$ cat config.mk
export PLATFORM = asap7
export DESIGN_NAME = traffic_gen_req_sched
export DESIGN_NICKNAME = d
export VERILOG_FILES = /design/src/rtl/traffic_gen_req_sched.sv
export SDC_FILE = /design/constraint.sdc
export NUM_CORES = 1
export LEC_CHECK = 0
export BUFFER_PORTS_ARGS = -buffer_cell BUFx2_ASAP7_75t_R
export CORE_MARGIN = 1.2
export CORE_UTILIZATION = 55
export CORNER = TC
export DETAILED_ROUTE_END_ITERATION = 6
export MAX_ROUTING_LAYER = M5
export PLACE_DENSITY_LB_ADDON = 0.05
export SLEW_MARGIN = 10
export SYNTH_ARGS = -nofsm -noshare
export SYNTH_HDL_FRONTEND = slang
export SYNTH_SLANG_ARGS = --single-unit
$ cat constraint.sdc
# times in ps, capacitances in fF
create_clock -name clk_i -period 580 [get_ports clk_i]
set_input_delay 29 -clock clk_i [delete_from_list [all_inputs] [get_ports clk_i]]
set_output_delay 29 -clock clk_i [all_outputs]
set_load 0.5 [all_outputs]
$ cat src/rtl/traffic_gen_req_sched.sv
// Round-robin read/write request scheduler onto one TCDM master port, paced in bursts.
// Optional `TRAFFIC_GEN_REQ_SCHED_STALL_CNT_EN adds stall_cnt_o (cycles with req high and no grant).
module traffic_gen_req_sched #(
  parameter int ADDR_WIDTH = 32,
  parameter int DATA_WIDTH = 32,
  parameter int CNT_WIDTH  = 32
) (
  input  logic                  clk_i,
  input  logic                  rst_i,
  input  logic                  clear_i,
  input  logic                  start_i,
  input  logic [CNT_WIDTH-1:0]  n_total_reqs_i,
  input  logic [CNT_WIDTH-1:0]  t_ck_reqs_i,
  input  logic [CNT_WIDTH-1:0]  t_ck_idle_i,
  input  logic                  r_valid_i,
  output logic                  r_ready_o,
  input  logic [ADDR_WIDTH-1:0] r_addr_i,
  input  logic                  w_valid_i,
  output logic                  w_ready_o,
  input  logic [ADDR_WIDTH-1:0] w_addr_i,
  input  logic [DATA_WIDTH-1:0] w_data_i,
  output logic                  tcdm_req_o,
  input  logic                  tcdm_gnt_i,
  output logic [ADDR_WIDTH-1:0] tcdm_add_o,
  output logic                  tcdm_wen_o,
  output logic [DATA_WIDTH-1:0] tcdm_data_o,
  output logic                  busy_o,
  output logic                  done_o,
`ifdef TRAFFIC_GEN_REQ_SCHED_STALL_CNT_EN
  output logic [CNT_WIDTH-1:0]  stall_cnt_o,
`endif
  output logic [CNT_WIDTH-1:0]  cnt_r_reqs_o,
  output logic [CNT_WIDTH-1:0]  cnt_w_reqs_o
);

  localparam logic [1:0] IDLE  = 2'd0;
  localparam logic [1:0] BURST = 2'd1;
  localparam logic [1:0] PAUSE = 2'd2;
  localparam logic [1:0] DONE  = 2'd3;

  logic [1:0]           state;
  logic [CNT_WIDTH-1:0] n_total, t_reqs, t_idle;
  logic [CNT_WIDTH-1:0] win_cnt, idle_cnt, cnt_r, cnt_w;
  logic                 last_w, locked, lock_w;

  logic in_burst, sel_w, req, hs, stall, last_req, win_end;

  // A request left ungranted keeps its stream selected until the grant arrives.
  always_comb begin
    in_burst = (state == BURST);
    if (locked)                  sel_w = lock_w;
    else if (r_valid_i & w_valid_i) sel_w = ~last_w;
    else                         sel_w = w_valid_i;
    req      = in_burst & (sel_w ? w_valid_i : r_valid_i);
    hs       = req & tcdm_gnt_i;
    stall    = req & ~tcdm_gnt_i;
    last_req = (cnt_r + cnt_w + CNT_WIDTH'(1)) == n_total;
    win_end  = win_cnt <= CNT_WIDTH'(1);
  end

  assign tcdm_req_o   = req;
  assign tcdm_add_o   = in_burst ? (sel_w ? w_addr_i : r_addr_i) : '0;
  assign tcdm_wen_o   = ~(in_burst & sel_w);
  assign tcdm_data_o  = (in_burst & sel_w) ? w_data_i : '0;
  assign r_ready_o    = hs & ~sel_w;
  assign w_ready_o    = hs & sel_w;
  assign busy_o       = (state != IDLE);
  assign done_o       = (state == DONE);
  assign cnt_r_reqs_o = cnt_r;
  assign cnt_w_reqs_o = cnt_w;

`ifdef TRAFFIC_GEN_REQ_SCHED_STALL_CNT_EN
  logic [CNT_WIDTH-1:0] stall_cnt;
  assign stall_cnt_o = stall_cnt;

  always_ff @(posedge clk_i) begin
    if (rst_i || clear_i)                stall_cnt <= '0;
    else if (state == IDLE && start_i)   stall_cnt <= '0;
    else if (stall)                      stall_cnt <= stall_cnt + CNT_WIDTH'(1);
  end
`endif

  always_ff @(posedge clk_i) begin
    if (rst_i || clear_i) begin
      state    <= IDLE;
      n_total  <= '0;
      t_reqs   <= '0;
      t_idle   <= '0;
      win_cnt  <= '0;
      idle_cnt <= '0;
      cnt_r    <= '0;
      cnt_w    <= '0;
      last_w   <= 1'b1;
      locked   <= 1'b0;
      lock_w   <= 1'b0;
    end else begin
      case (state)
        IDLE: if (start_i) begin
          n_total <= n_total_reqs_i;
          t_reqs  <= (t_ck_reqs_i == '0) ? CNT_WIDTH'(1) : t_ck_reqs_i;
          win_cnt <= (t_ck_reqs_i == '0) ? CNT_WIDTH'(1) : t_ck_reqs_i;
          t_idle  <= t_ck_idle_i;
          cnt_r   <= '0;
          cnt_w   <= '0;
          locked  <= 1'b0;
          state   <= (n_total_reqs_i == '0) ? DONE : BURST;
        end
        BURST: begin
          locked <= stall;
          lock_w <= sel_w;
          if (!win_end) win_cnt <= win_cnt - CNT_WIDTH'(1);
          if (hs) begin
            last_w <= sel_w;
            if (sel_w) cnt_w <= cnt_w + CNT_WIDTH'(1);
            else       cnt_r <= cnt_r + CNT_WIDTH'(1);
          end
          // Completion wins over window expiry; a stalled request holds the window open.
          if (hs && last_req) begin
            state <= DONE;
          end else if (win_end && !stall) begin
            if (t_idle == '0) begin
              win_cnt <= t_reqs;
            end else begin
              idle_cnt <= t_idle;
              state    <= PAUSE;
            end
          end
        end
        PAUSE: begin
          if (idle_cnt <= CNT_WIDTH'(1)) begin
            win_cnt <= t_reqs;
            state   <= BURST;
          end else begin
            idle_cnt <= idle_cnt - CNT_WIDTH'(1);
          end
        end
        default: state <= IDLE;
      endcase
    end
  end

endmodule
# ---- After elaboration in Yosys (flattened, before gate mapping)
# Cells that the tools add are included.
dict set report op_classes {
  n_addsub 6
  order_cmp 2
  eq_ne 15
  muxes 35
  bitwise_logic 11
  n_reduce_logical 20
}
# cell count
set op_table {}
lappend op_table {{32-bit 2-to-1 mux} 19}
lappend op_table {{32-bit one-hot mux with 2 select lines} 3}
lappend op_table {{32-bit by 1-bit adder with 32-bit output (second input constant)} 3}
lappend op_table {{32-bit zero test} 3}
lappend op_table {{32-bit one-hot mux with 3 select lines} 1}
lappend op_table {{32-bit by 1-bit less-or-equal comparator with 1-bit output (second input constant)} 2}
lappend op_table {{32-bit by 1-bit subtractor with 32-bit output (second input constant)} 2}
lappend op_table {{32-bit adder} 1}
lappend op_table {{32-bit equality test} 1}
lappend op_table {{2-bit 2-to-1 mux} 6}
lappend op_table {{2-bit != test (second input constant)} 6}
lappend op_table {{4-bit AND reduction} 3}
lappend op_table {{1-bit AND} 7}
lappend op_table {{2-bit by 1-bit != test with 1-bit output (second input constant)} 3}
lappend op_table {{2-bit one-hot mux with 3 select lines} 1}
lappend op_table {{2-bit AND reduction} 3}
lappend op_table {{2-bit nonzero test} 3}
lappend op_table {{5-bit AND reduction} 1}
lappend op_table {{2-bit equality test (second input constant)} 2}
lappend op_table {{1-bit 2-to-1 mux} 4}
lappend op_table {{1-bit NOT} 4}
lappend op_table {{3-bit by 1-bit != test with 1-bit output (second input constant)} 1}
lappend op_table {{3-bit != test (second input constant)} 1}
lappend op_table {{3-bit AND reduction} 1}
lappend op_table {{other kinds (7)} 8}
dict set report totals {
  ff_bits 229
  in_bits 199
  out_inout_bits 134
  word_cells 100
}

# ---- Longest topological paths before layout
# Gate-level depths: netlist of run 1.
dict set report depth {
  ltp_word 11
  ltp_mapped 15
  mapped_depth_nobuf 13
}

# ---- Worst setup path after synthesis of run 1
# OpenSTA, ideal clock, no wires.
dict set report synth_path {
  path_kind {register -> register}
  startpoint {register locked}
  endpoint {register cnt_w[31] (netlist: cnt_w_reqs_o[31])}
  setup_time_ps 17.2
  arrival_time_ps 535.0
  slack_ps 27.8
  stages_incl_launch_ff 14
  synth_period_minus_slack_ps 552.2
  cell_sequence {DFFHQNx1 -> OR2x2 -> BUFx3 -> AND3x2 -> OR3x1 -> AO221x1 -> BUFx3 -> OR5x1 -> OR5x1 -> OR5x1 -> OR3x1 -> OR4x1 -> XNOR2x1 -> AND2x2}
}
dict set report synth_via {
  elab_chain_cells 6
}
# item line_no
set synth_lines {}
lappend synth_lines {{from (decl)} 44} ;# logic last_w, locked, lock_w;
lappend synth_lines {{from (signal assigned)} 109} ;# locked <= stall;
lappend synth_lines {{1-bit 2-to-1 mux *} 51} ;# if (locked) sel_w = lock_w;
lappend synth_lines {{1-bit 2-to-1 mux} 54} ;# req = in_burst & (sel_w ? w_valid_i : r_valid_i);
lappend synth_lines {{1-bit AND} 54}
lappend synth_lines {{1-bit AND} 55} ;# hs = req & tcdm_gnt_i;
lappend synth_lines {{2-bit by 1-bit != test with 1-bit output (no source line)} n/a}
lappend synth_lines {{4-bit AND reduction (no source line) *} n/a}
lappend synth_lines {{to (signal assigned)} 114} ;# if (sel_w) cnt_w <= cnt_w + CNT_WIDTH'(1);
lappend synth_lines {{to (decl)} 43} ;# logic [CNT_WIDTH-1:0] win_cnt, idle_cnt, cnt_r, cnt_w;
# Every way passes the cells marked *; elsewhere a longest branch is shown, timed or not.
# A chain may end at the register's enable or synchronous reset.

# ---- Worst setup path after layout of run 1
# Ends and elaborated chain as after synthesis.

==> results.cfg, run 1 <==
[pwr]
p_leak_nw = 288
peakVddDrop_uv = 2620
switchingPower_mw = 0.321
power_density_nw_per_um2 = 4150
power_frac_comb_pct = 24.9
swShare_pct = 26.6
power_frac_seq_pct = 42.0
total_power_mw = 1.21
power.share.clock_pct = 33.0
power.internal_mw = 0.886

[global_route]
grt_overflow_total = 0
grt_pass1_wl_um = 9770
first_global_vias = 18900
grt_max_degree = 143
grt_usage_pct = 17.7

[sta]
rsz0062_at_grt = no
worst_pin_slew_ps = 256
finalHoldViolations = 0
slew_viol_final = 0
finalSetupViolCount = 0
relSlewSlack_pct = 20.1
skew_ps = 7.98
layout_min_cycle_time_ps = 561
finalSetupTns_ps = 0
fin_crit_sh_pct = 96.8
clock.fmax_mhz = 1780

[hold_path]
hold_class = primary input to flop
hold_start = t_ck_reqs_i[27]

[worst_setup_path]
rr_worst_depth = 11
critPathLaunchType = flop
r2r-end = cnt_w_reqs_o[31]
r2r_slack_ps = 19
crit_start = locked
critical_path_class = flop to flop
required_ps = 676
rr_startpoint = locked
cp_max_fo = 9
cp.arrival_ps = 657
end_kind = flop
setup.worst_path.end = cnt_w_reqs_o[31]

[drt]
top_layer = M5
m3_length_um = 3000
route.detailed.drc = 0
drt-m2-wl_um = 2430
drt_first_pass_iters = 6
num_vias = 21000
antenna_left = 0
wl_per_cell_um = 2.37
wl_um = 6440
vias_per_cell = 7.72
wl_m4_um = 798
dr.first_iter.drc_count = 750

[die]
core_um2 = 426
die_y_um = 23.2
initial_core_util_pct = 56.0
die_w_um = 23.2
die-area_um2 = 539
num_rows = 76
ios = 333

[synth]
netlist_top_cells_area = DFFHQNx1 (28%), OA211x2 (8.2%), NAND2x1 (7.0%)
synthFlopType = DFFHQNx1
ys_ff_latch = 229
synthCells = 1973
synth_cell_type_count = 38
synth_top_area_share_pct = 28.0
syn_area_um2 = 238
synth.avg_cell_area_um2 = 0.121
syn_nets = 2173
seq_area_frac_synth_pct = 28.0
synthArstFlopShare_pct = 0
synth_top_area_cell = DFFHQNx1
synth_warnings = 1

[layout]
finalInstanceArea_um2 = 291
drive_above_1_share_pct = 50.2
final_core_util_pct = 68.3
nets = 2752
diodes = 0
syn_to_final_growth_pct = 22.1

[cts]
tritoncts = done
cts_made_buffers = 29
cts_max_path_buffers = 3
cts_root_buf = BUFx4
clock_latency_ps = 105
cts_max_level = 1
clkTransAtPathRegs_ps = 16
clock-sinks = 229
cts_setup_buffers = 0

[place]
placed_area_um2 = 260
globalplace.congestion = 0.638
dpl.hpwl_um = 4430
numPortBuffers = 332

[flow_run]
maxCapViolations = 0

[outcome]
status = finished, final reports clean
## per-layer routing
metal / GRT usage, % / vias up
M7: - / -
M6: - / 0
M5: 2.53 / 0
M4: 3.41 / 181
M3: 26.7 / 1431
M2: 33.5 / 11200
M1: - / 8164
## synthesized netlist by cell type (2+ instances only)
cell / count
AO32x1: 22
OR2x2: 50
BUFx2: 158
BUFx3: 2
OA211x2: 167
AO21x1: 142
AND5x1: 17
NOR2x1: 32
OAI21x1: 36
OR4x1: 27
AND3x1: 161
XOR2x2: 63
AO221x1: 38
NAND2x1: 191
OAI22x1: 4
AOI211x1: 12
MAJx2: 14
OR5x1: 16
INVx1: 151
OA21x2: 28
AOI221x1: 5
AO22x1: 5
AOI21x1: 48
DFFHQNx1: 229
NAND3x1: 6
NOR3x1: 4
OA22x2: 8
AOI22x1: 3
OA221x2: 2
OA31x2: 2
AND2x2: 122
AND4x1: 56
AO211x2: 2
XNOR2x2: 73
OR3x1: 74
## what timing repair did
item                                   in CTS  in global routing
hold buffers                              299                 21
gates resized for setup                     0                  2
setup endpoints to repair                   0                 17
endpoints found under the hold margin     134                 21
## critical path: stages (launching register included)
cell and delay, ps:
DFFHQNx1 66, NOR3x1 21, OR3x1 38, OR3x1 40, AO221x2 54, OR5x1 56
OR5x1 64, OR5x1 66, OR3x1 48, OR4x1 50, XNOR2x1 24, AND2x2 20
## sequential cells by signal (all words and copies together) (netlist names)
register	count
last_w	1
t_reqs	32
cnt_w_reqs_o	32
locked	1
idle_cnt	32
lock_w	1
t_idle	32
win_cnt	32
state	2
cnt_r_reqs_o	32
n_total	32
## layout make-up
type,count,area (um2)
multi-input combinational,1433,153
fill,2405,135
sequential,229,66.8
timing repair buffer,708,52.7
clock buffer,48,7.04
inverter,151,6.60
tap,152,4.43
clock inverter,1,0.0729
## cell usage in the layout, fill, tap and decap left out, types with 5 or more instances in the layout
master,synthesis,layout
AOI211x1,12,12
NOR2x1,32,31
INVx1,151,151
AO21x1,142,142
XOR2x2,63,63
AO32x1,22,22
AND5x1,17,17
OR5x1,16,16
OA21x2,28,28
AOI221x1,5,5
OA211x2,167,167
AND4x1,56,56
MAJx2,14,14
BUFx2,158,664
NAND2x1,191,191
BUFx8,0,26
DFFHQNx1,229,229
AOI21x1,48,48
OA22x2,8,8
AND3x1,161,161
BUFx3,2,52
AO221x1,38,37
AO22x1,5,5
XNOR2x2,73,73
NAND3x1,6,6
AND2x2,122,122
OR4x1,27,27
OAI21x1,36,36
OR3x1,74,74
OR2x2,50,50
## power groups by stage
stage          registers [mW]  clock network, mW  logic [mW]
2_1_floorplan           0.520                  0       0.216
3_3_place_gp            0.522                  0       0.260
3_5_place_dp            0.522                  0       0.262
4_1_cts                 0.507              0.401       0.296
5_1_grt                 0.508              0.418       0.314
6_report                0.507              0.399       0.301
## stage by stage
step | cells | setup WS, ps | hold WS, ps
2_1_floorplan | 1973 | 27.8 | 41.1
3_3_place_gp | 2353 | 20.7 | 63.8
3_5_place_dp | 2353 | 14.0 | 63.8
4_1_cts | 2701 | 4.87 | 0.226
5_1_grt | 2722 | 7.28 | -0.108
6_report | 2722 | 18.5 | 6.81
## kinds of logic after synthesis
family	share of synthesized area, %
buf+inv	7.68
fa+ha+maj	0.857
compound gates	25.2
flops	28.0
xor+xnor	9.23
simple gates	29.0
## how the worst min path moves through the flow
stage / to / cells past startpoint
3_3_place_gp: idle_cnt[29] / 3
4_1_cts: t_idle[20] / 5
6_report: win_cnt[27] / 6
2_1_floorplan: idle_cnt[29] / 2
3_5_place_dp: idle_cnt[29] / 3
5_1_grt: t_idle[12] / 5
No activity file was read; power rests on OpenSTA's default activity.
==> run 2: changes to the inputs <==
CORE_UTILIZATION = 40   (was 55)
==> run 2 against run 1 <==
Against the previous run: cell count decreased by 4.1%; critical path depth unchanged; routed wire length grew 3.7%; sequential share of layout area increased by 0.61 points; largest power group unchanged; first-iteration DRC count shrank 25%; worst setup slack worse by 2.9 ps; register-to-register slack worse by 3 ps; sequential power is essentially flat; clock skew grew 3.0 ps.
==> results.cfg, run 2 (same netlist as run 1, synthesis figures left out) <==
[cts]
cts_max_level = 1
clkTransAtPathRegs_ps = 18
cts_made_buffers = 16
cts_max_path_buffers = 3
tritoncts = done
cts_root_buf = BUFx8
clock_latency_ps = 88
clock-sinks = 229

[drt]
wl_per_cell_um = 2.56
dr.first_iter.drc_count = 561
vias_per_cell = 7.74
wl_um = 6680
route.detailed.drc = 0
num_vias = 20200
drt_first_pass_iters = 5
antenna_left = 0

[worst_setup_path]
cp_max_fo = 5
cp_top_family = simple AND/OR/NAND/NOR gates
critical_path_class = flop to flop
end_kind = flop
cp.arrival_ps = 640
crit_chain = NOR3x1 -> OR3x1 -> OR3x1 -> AO221x1 -> OR5x1 -> OR5x1 -> OR5x1 -> OR3x1 -> OR4x1 -> XNOR2x1 -> AND2x2
required_ps = 655
worst_path_max_delay_cell = OR5x1
critical_path_buf_inv_count = 0
max_stage_delay_ps = 69
critPathLaunchType = flop

[place]
dpl.hpwl_um = 4750
globalplace.congestion = 0.633
numPortBuffers = 332
place_inst = 2382

[sta]
rsz0062_at_grt = yes
fin_crit_sh_pct = 97.3
relSlewSlack_pct = 25.6
finalSetupViolCount = 0
clock.fmax_mhz = 1770
layout_min_cycle_time_ps = 564
worst_pin_slew_ps = 238
finalHoldViolations = 0
skew_ps = 11.0
slew_viol_final = 0

[die]
die_w_um = 26.8
die-area_um2 = 718
core_um2 = 585
initial_core_util_pct = 40.7
die_y_um = 26.8
num_rows = 89
ios = 333

[pwr]
p_leak_nw = 279
peakVddDrop_uv = 2190
power_density_nw_per_um2 = 4230
total_power_mw = 1.20

[layout]
seq_area_um2 = 66.8
mostFrequentLayoutCells = BUFx2 (530), DFFHQNx1 (229), NAND2x1 (191), OA211x2 (167), AND3x1 (161)
final_cell_count_no_fill = 2611
syn_to_final_growth_pct = 18.9
diodes = 0
multi_input_area_um2 = 153
nets = 2623
final_core_util_pct = 48.4
drive_above_1_share_pct = 47.4
final_common_cell = BUFx2
n_fill_cell = 3164

[flow_run]
maxCapViolations = 0

[global_route]
grt_pass1_wl_um = 10100
grt_overflow_total = 0
grt_usage_pct = 13.8
first_global_vias = 18300
grt_max_degree = 143

[hold_path]
hold_class = primary input to flop

[outcome]
status = finished, final reports clean
run 2: changes by cell type in the layout (fill, tap and decap cells not counted):
| cell | change |
|---|---|
| BUFx3 | +1 |
| BUFx4 | -3 |
| BUFx8 | -23 |
| CKINVDCx11 | +1 |
| BUFx2 | -134 |
| BUFx6f | +5 |
| AO221x1 | +1 |
| AO221x2 | -1 |
| BUFx4f | +1 |
| INVx3 | +1 |
| BUFx16f | +14 |
run 2: final cells by class:
cell class,count,area share [%]
well taps,178,1.83
repair buffers,592,15.9
inverters,151,2.33
clock inverters,3,0.185
flip-flops and latches,229,23.6
clock buffers,25,2.15
multi-input cells,1433,54.1
run 2: power by group:
part | internal [mW] | leakage [nW] | switching (mW)
clock | 0.219 | 9.68 | 0.184
combinational | 0.161 | 219 | 0.128
sequential | 0.491 | 50.6 | 0.0163
run 2: metrics by stage:
stage          TNS, ps  area [um2]  hold WS, ps  worst slack, ps
2_1_floorplan        0         238         41.1             27.8
3_3_place_gp         0         262         63.9             12.6
3_5_place_dp         0         262         64.2             10.3
4_1_cts              0         282        0.129             3.32
5_1_grt         -0.298         283        0.259           -0.298
6_report             0         283         5.00             15.6
run 2: final timing paths:
kind | cells past startpoint | end | start | slack [ps]
worst max register to register | 11 | cnt_w_reqs_o[31] | locked | 16
worst min-delay path | 4 | t_idle[12] | t_ck_idle_i[12] | 5
worst max-delay path | 11 | cnt_w_reqs_o[31] | locked | 16
worst min register to register | 2 | win_cnt[24] | t_reqs[24] | 65
run 2: repair_timing:
action | CTS | global route
endpoints found under the setup margin | 0 | 21
hold endpoints to repair | 100 | 0
hold buffers | 197 | 0
resized for setup | 0 | 1
setup buffers | 0 | 1
run 2: tightest hold or removal path, delay by kind of cell:
| kind | cells | cell delay [ps] |
|---|---|---|
| AO/OA/AOI/OAI | 1 | 29 |
| buffers and inverters | 3 | 48 |
run 2: routing by layer:
metal | part of all wire [%] | GRT usage [%] | wire length [um]
M4 | 7.9 | 2.34 | 526
M7 | 0 | - | 0
M6 | 0 | - | 0
M5 | 2.7 | 1.90 | 180
M2 | 43 | 26.6 | 2900
M3 | 46 | 20.8 | 3080
==> run 3: changes to the inputs <==
clock period = 710 ps   (was 580 ps; I/O delays follow)
==> run 3 against run 2 <==
Against the previous run: via count shrank 1.5%; worst setup slack better by 95 ps; core utilization down 1.1 points; count of clock-buffer cells in the layout is 2 higher; die area is the same; combinational power decreased by 20%; first-iteration DRC count decreased by 5.7%; routed wire length down 1.8%; power shrank 18%; largest cell class unchanged; largest power group unchanged; highest routed layer unchanged.
==> results.cfg, run 3 (same netlist as run 1, synthesis figures left out) <==
[drt]
drt_first_pass_iters = 4
antenna_left = 0
route.detailed.drc = 0
wl_per_cell_um = 2.58
vias_per_cell = 7.82
m3_length_um = 2980
wl_um = 6560
dr.first_iter.drc_count = 529
drt-m2-wl_um = 2870
num_vias = 19900
wl_m4_um = 509

[worst_setup_path]
r2r-end = idle_cnt[29]
rr_worst_depth = 12
required_ps = 780
cp.arrival_ps = 670
cp_max_fo = 20
end_kind = flop
rr_startpoint = cnt_r_reqs_o[5]
critical_path_class = flop to flop
r2r_slack_ps = 110
critPathLaunchType = flop

[sta]
finalSetupViolCount = 0
clock.fmax_mhz = 1670
worst_pin_slew_ps = 233
skew_ps = 10.4
fin_crit_sh_pct = 84.5
finalSetupTns_ps = 0
layout_min_cycle_time_ps = 600
fin_ws_ps = 110
whs_ps = 4.90
finalHoldViolations = 0
slew_viol_final = 0
relSlewSlack_pct = 27.1
rsz0062_at_grt = no

[place]
pre_cts_slack_ps = 115
globalplace.congestion = 0.638
place_inst = 2341
dpl.hpwl_um = 4610
placed_area_um2 = 258
numPortBuffers = 332

[layout]
syn_to_final_growth_pct = 16.3
finalInstanceArea_um2 = 277
final_core_util_pct = 47.3
n_fill_cell = 3138
final_common_cell = BUFx2
drive_above_1_share_pct = 45.8
nets = 2555
final_cell_count_no_fill = 2543
mostFrequentLayoutCells = BUFx2 (509), DFFHQNx1 (229), NAND2x1 (191), OA211x2 (167), AND3x1 (161)
diodes = 0

[die]
ios = 333
die-area_um2 = 718
die_y_um = 26.8
core_um2 = 585
die_w_um = 26.8
num_rows = 89
initial_core_util_pct = 40.7

[global_route]
grt_max_degree = 179
grt_overflow_total = 0
first_global_vias = 17900
grt_pass1_wl_um = 9850
grt_usage_pct = 13.5

[cts]
cts_max_level = 1
tritoncts = done
clkTransAtPathRegs_ps = 15
clock-sinks = 229
cts_root_buf = BUFx8
clock_latency_ps = 88
cts_max_path_buffers = 3
cts_setup_buffers = 0
cts_made_buffers = 16

[pwr]
p_leak_nw = 267
peakVddDrop_uv = 1670
power.internal_mw = 0.720
total_power_mw = 0.983
swShare_pct = 26.7
switchingPower_mw = 0.263
power_density_nw_per_um2 = 3550
power_frac_seq_pct = 42.2
power_frac_comb_pct = 23.6
power.share.clock_pct = 34.2

[outcome]
status = finished, final reports clean

[hold_path]
hold_start = t_ck_reqs_i[15]
hold_class = primary input to flop
whs_endpoint = t_reqs[15]
hold_depth = 3

[flow_run]
maxCapViolations = 0
[run 3: layout make-up]
type / count / area [um2] / share of cell area (%)
tap: 178 / 5.19 / 1.87
clock inverter: 1 / 0.0729 / 0.0263
inverter: 151 / 6.60 / 2.38
timing repair buffer: 524 / 38.6 / 13.9
clock buffer: 27 / 6.55 / 2.36
sequential: 229 / 66.8 / 24.1
multi-input combinational: 1433 / 153 / 55.3
[run 3: power groups by stage]
stage	clock network, mW	logic (mW)	registers, mW
finish	0.336	0.232	0.414
global route	0.354	0.243	0.414
CTS	0.342	0.232	0.415
detailed placement	0	0.215	0.427
global placement	0	0.214	0.427
floorplan	0	0.176	0.424
[run 3: worst max-delay path, cell delays in order (launching register included)]
cell      delay [ps]
DFFHQNx1          86
XOR2x2            53
AND4x1            37
AO211x2           47
AOI221x1          40
AND2x2            35
XNOR2x2           29
AND5x1            44
AND5x1            39
AND5x1            48
NOR2x1            61
OAI22x1           32
BUFx2             25
[run 3: how the worst max path moves through the flow]
| stage | startpoint | endpoint | slack [ps] | cells past startpoint |
|---|---|---|---|---|
| floorplan | locked | cnt_w_reqs_o[31] | 158 | 13 |
| global placement | cnt_r_reqs_o[2] | state[1] | 118 | 12 |
| detailed placement | cnt_r_reqs_o[5] | state[1] | 115 | 12 |
| CTS | cnt_r_reqs_o[5] | idle_cnt[29] | 112 | 12 |
| global route | cnt_r_reqs_o[2] | idle_cnt[29] | 87 | 12 |
| finish | cnt_r_reqs_o[5] | idle_cnt[29] | 110 | 12 |
[run 3: what timing repair did]
item	4_1_cts	5_1_grt
hold buffers	172	2
resized for setup	0	0
endpoints found under the hold margin	97	2
[run 3: per-layer routing]
| layer | GRT usage [%] | vias to the layer above | part of all wire, % |
|---|---|---|---|
| M7 | - | - | 0 |
| M6 | - | 0 | 0 |
| M5 | 1.95 | 0 | 3.0 |
| M4 | 2.50 | 183 | 7.8 |
| M3 | 19.8 | 988 | 45 |
| M2 | 26.1 | 11000 | 44 |
| M1 | - | 7762 | - |
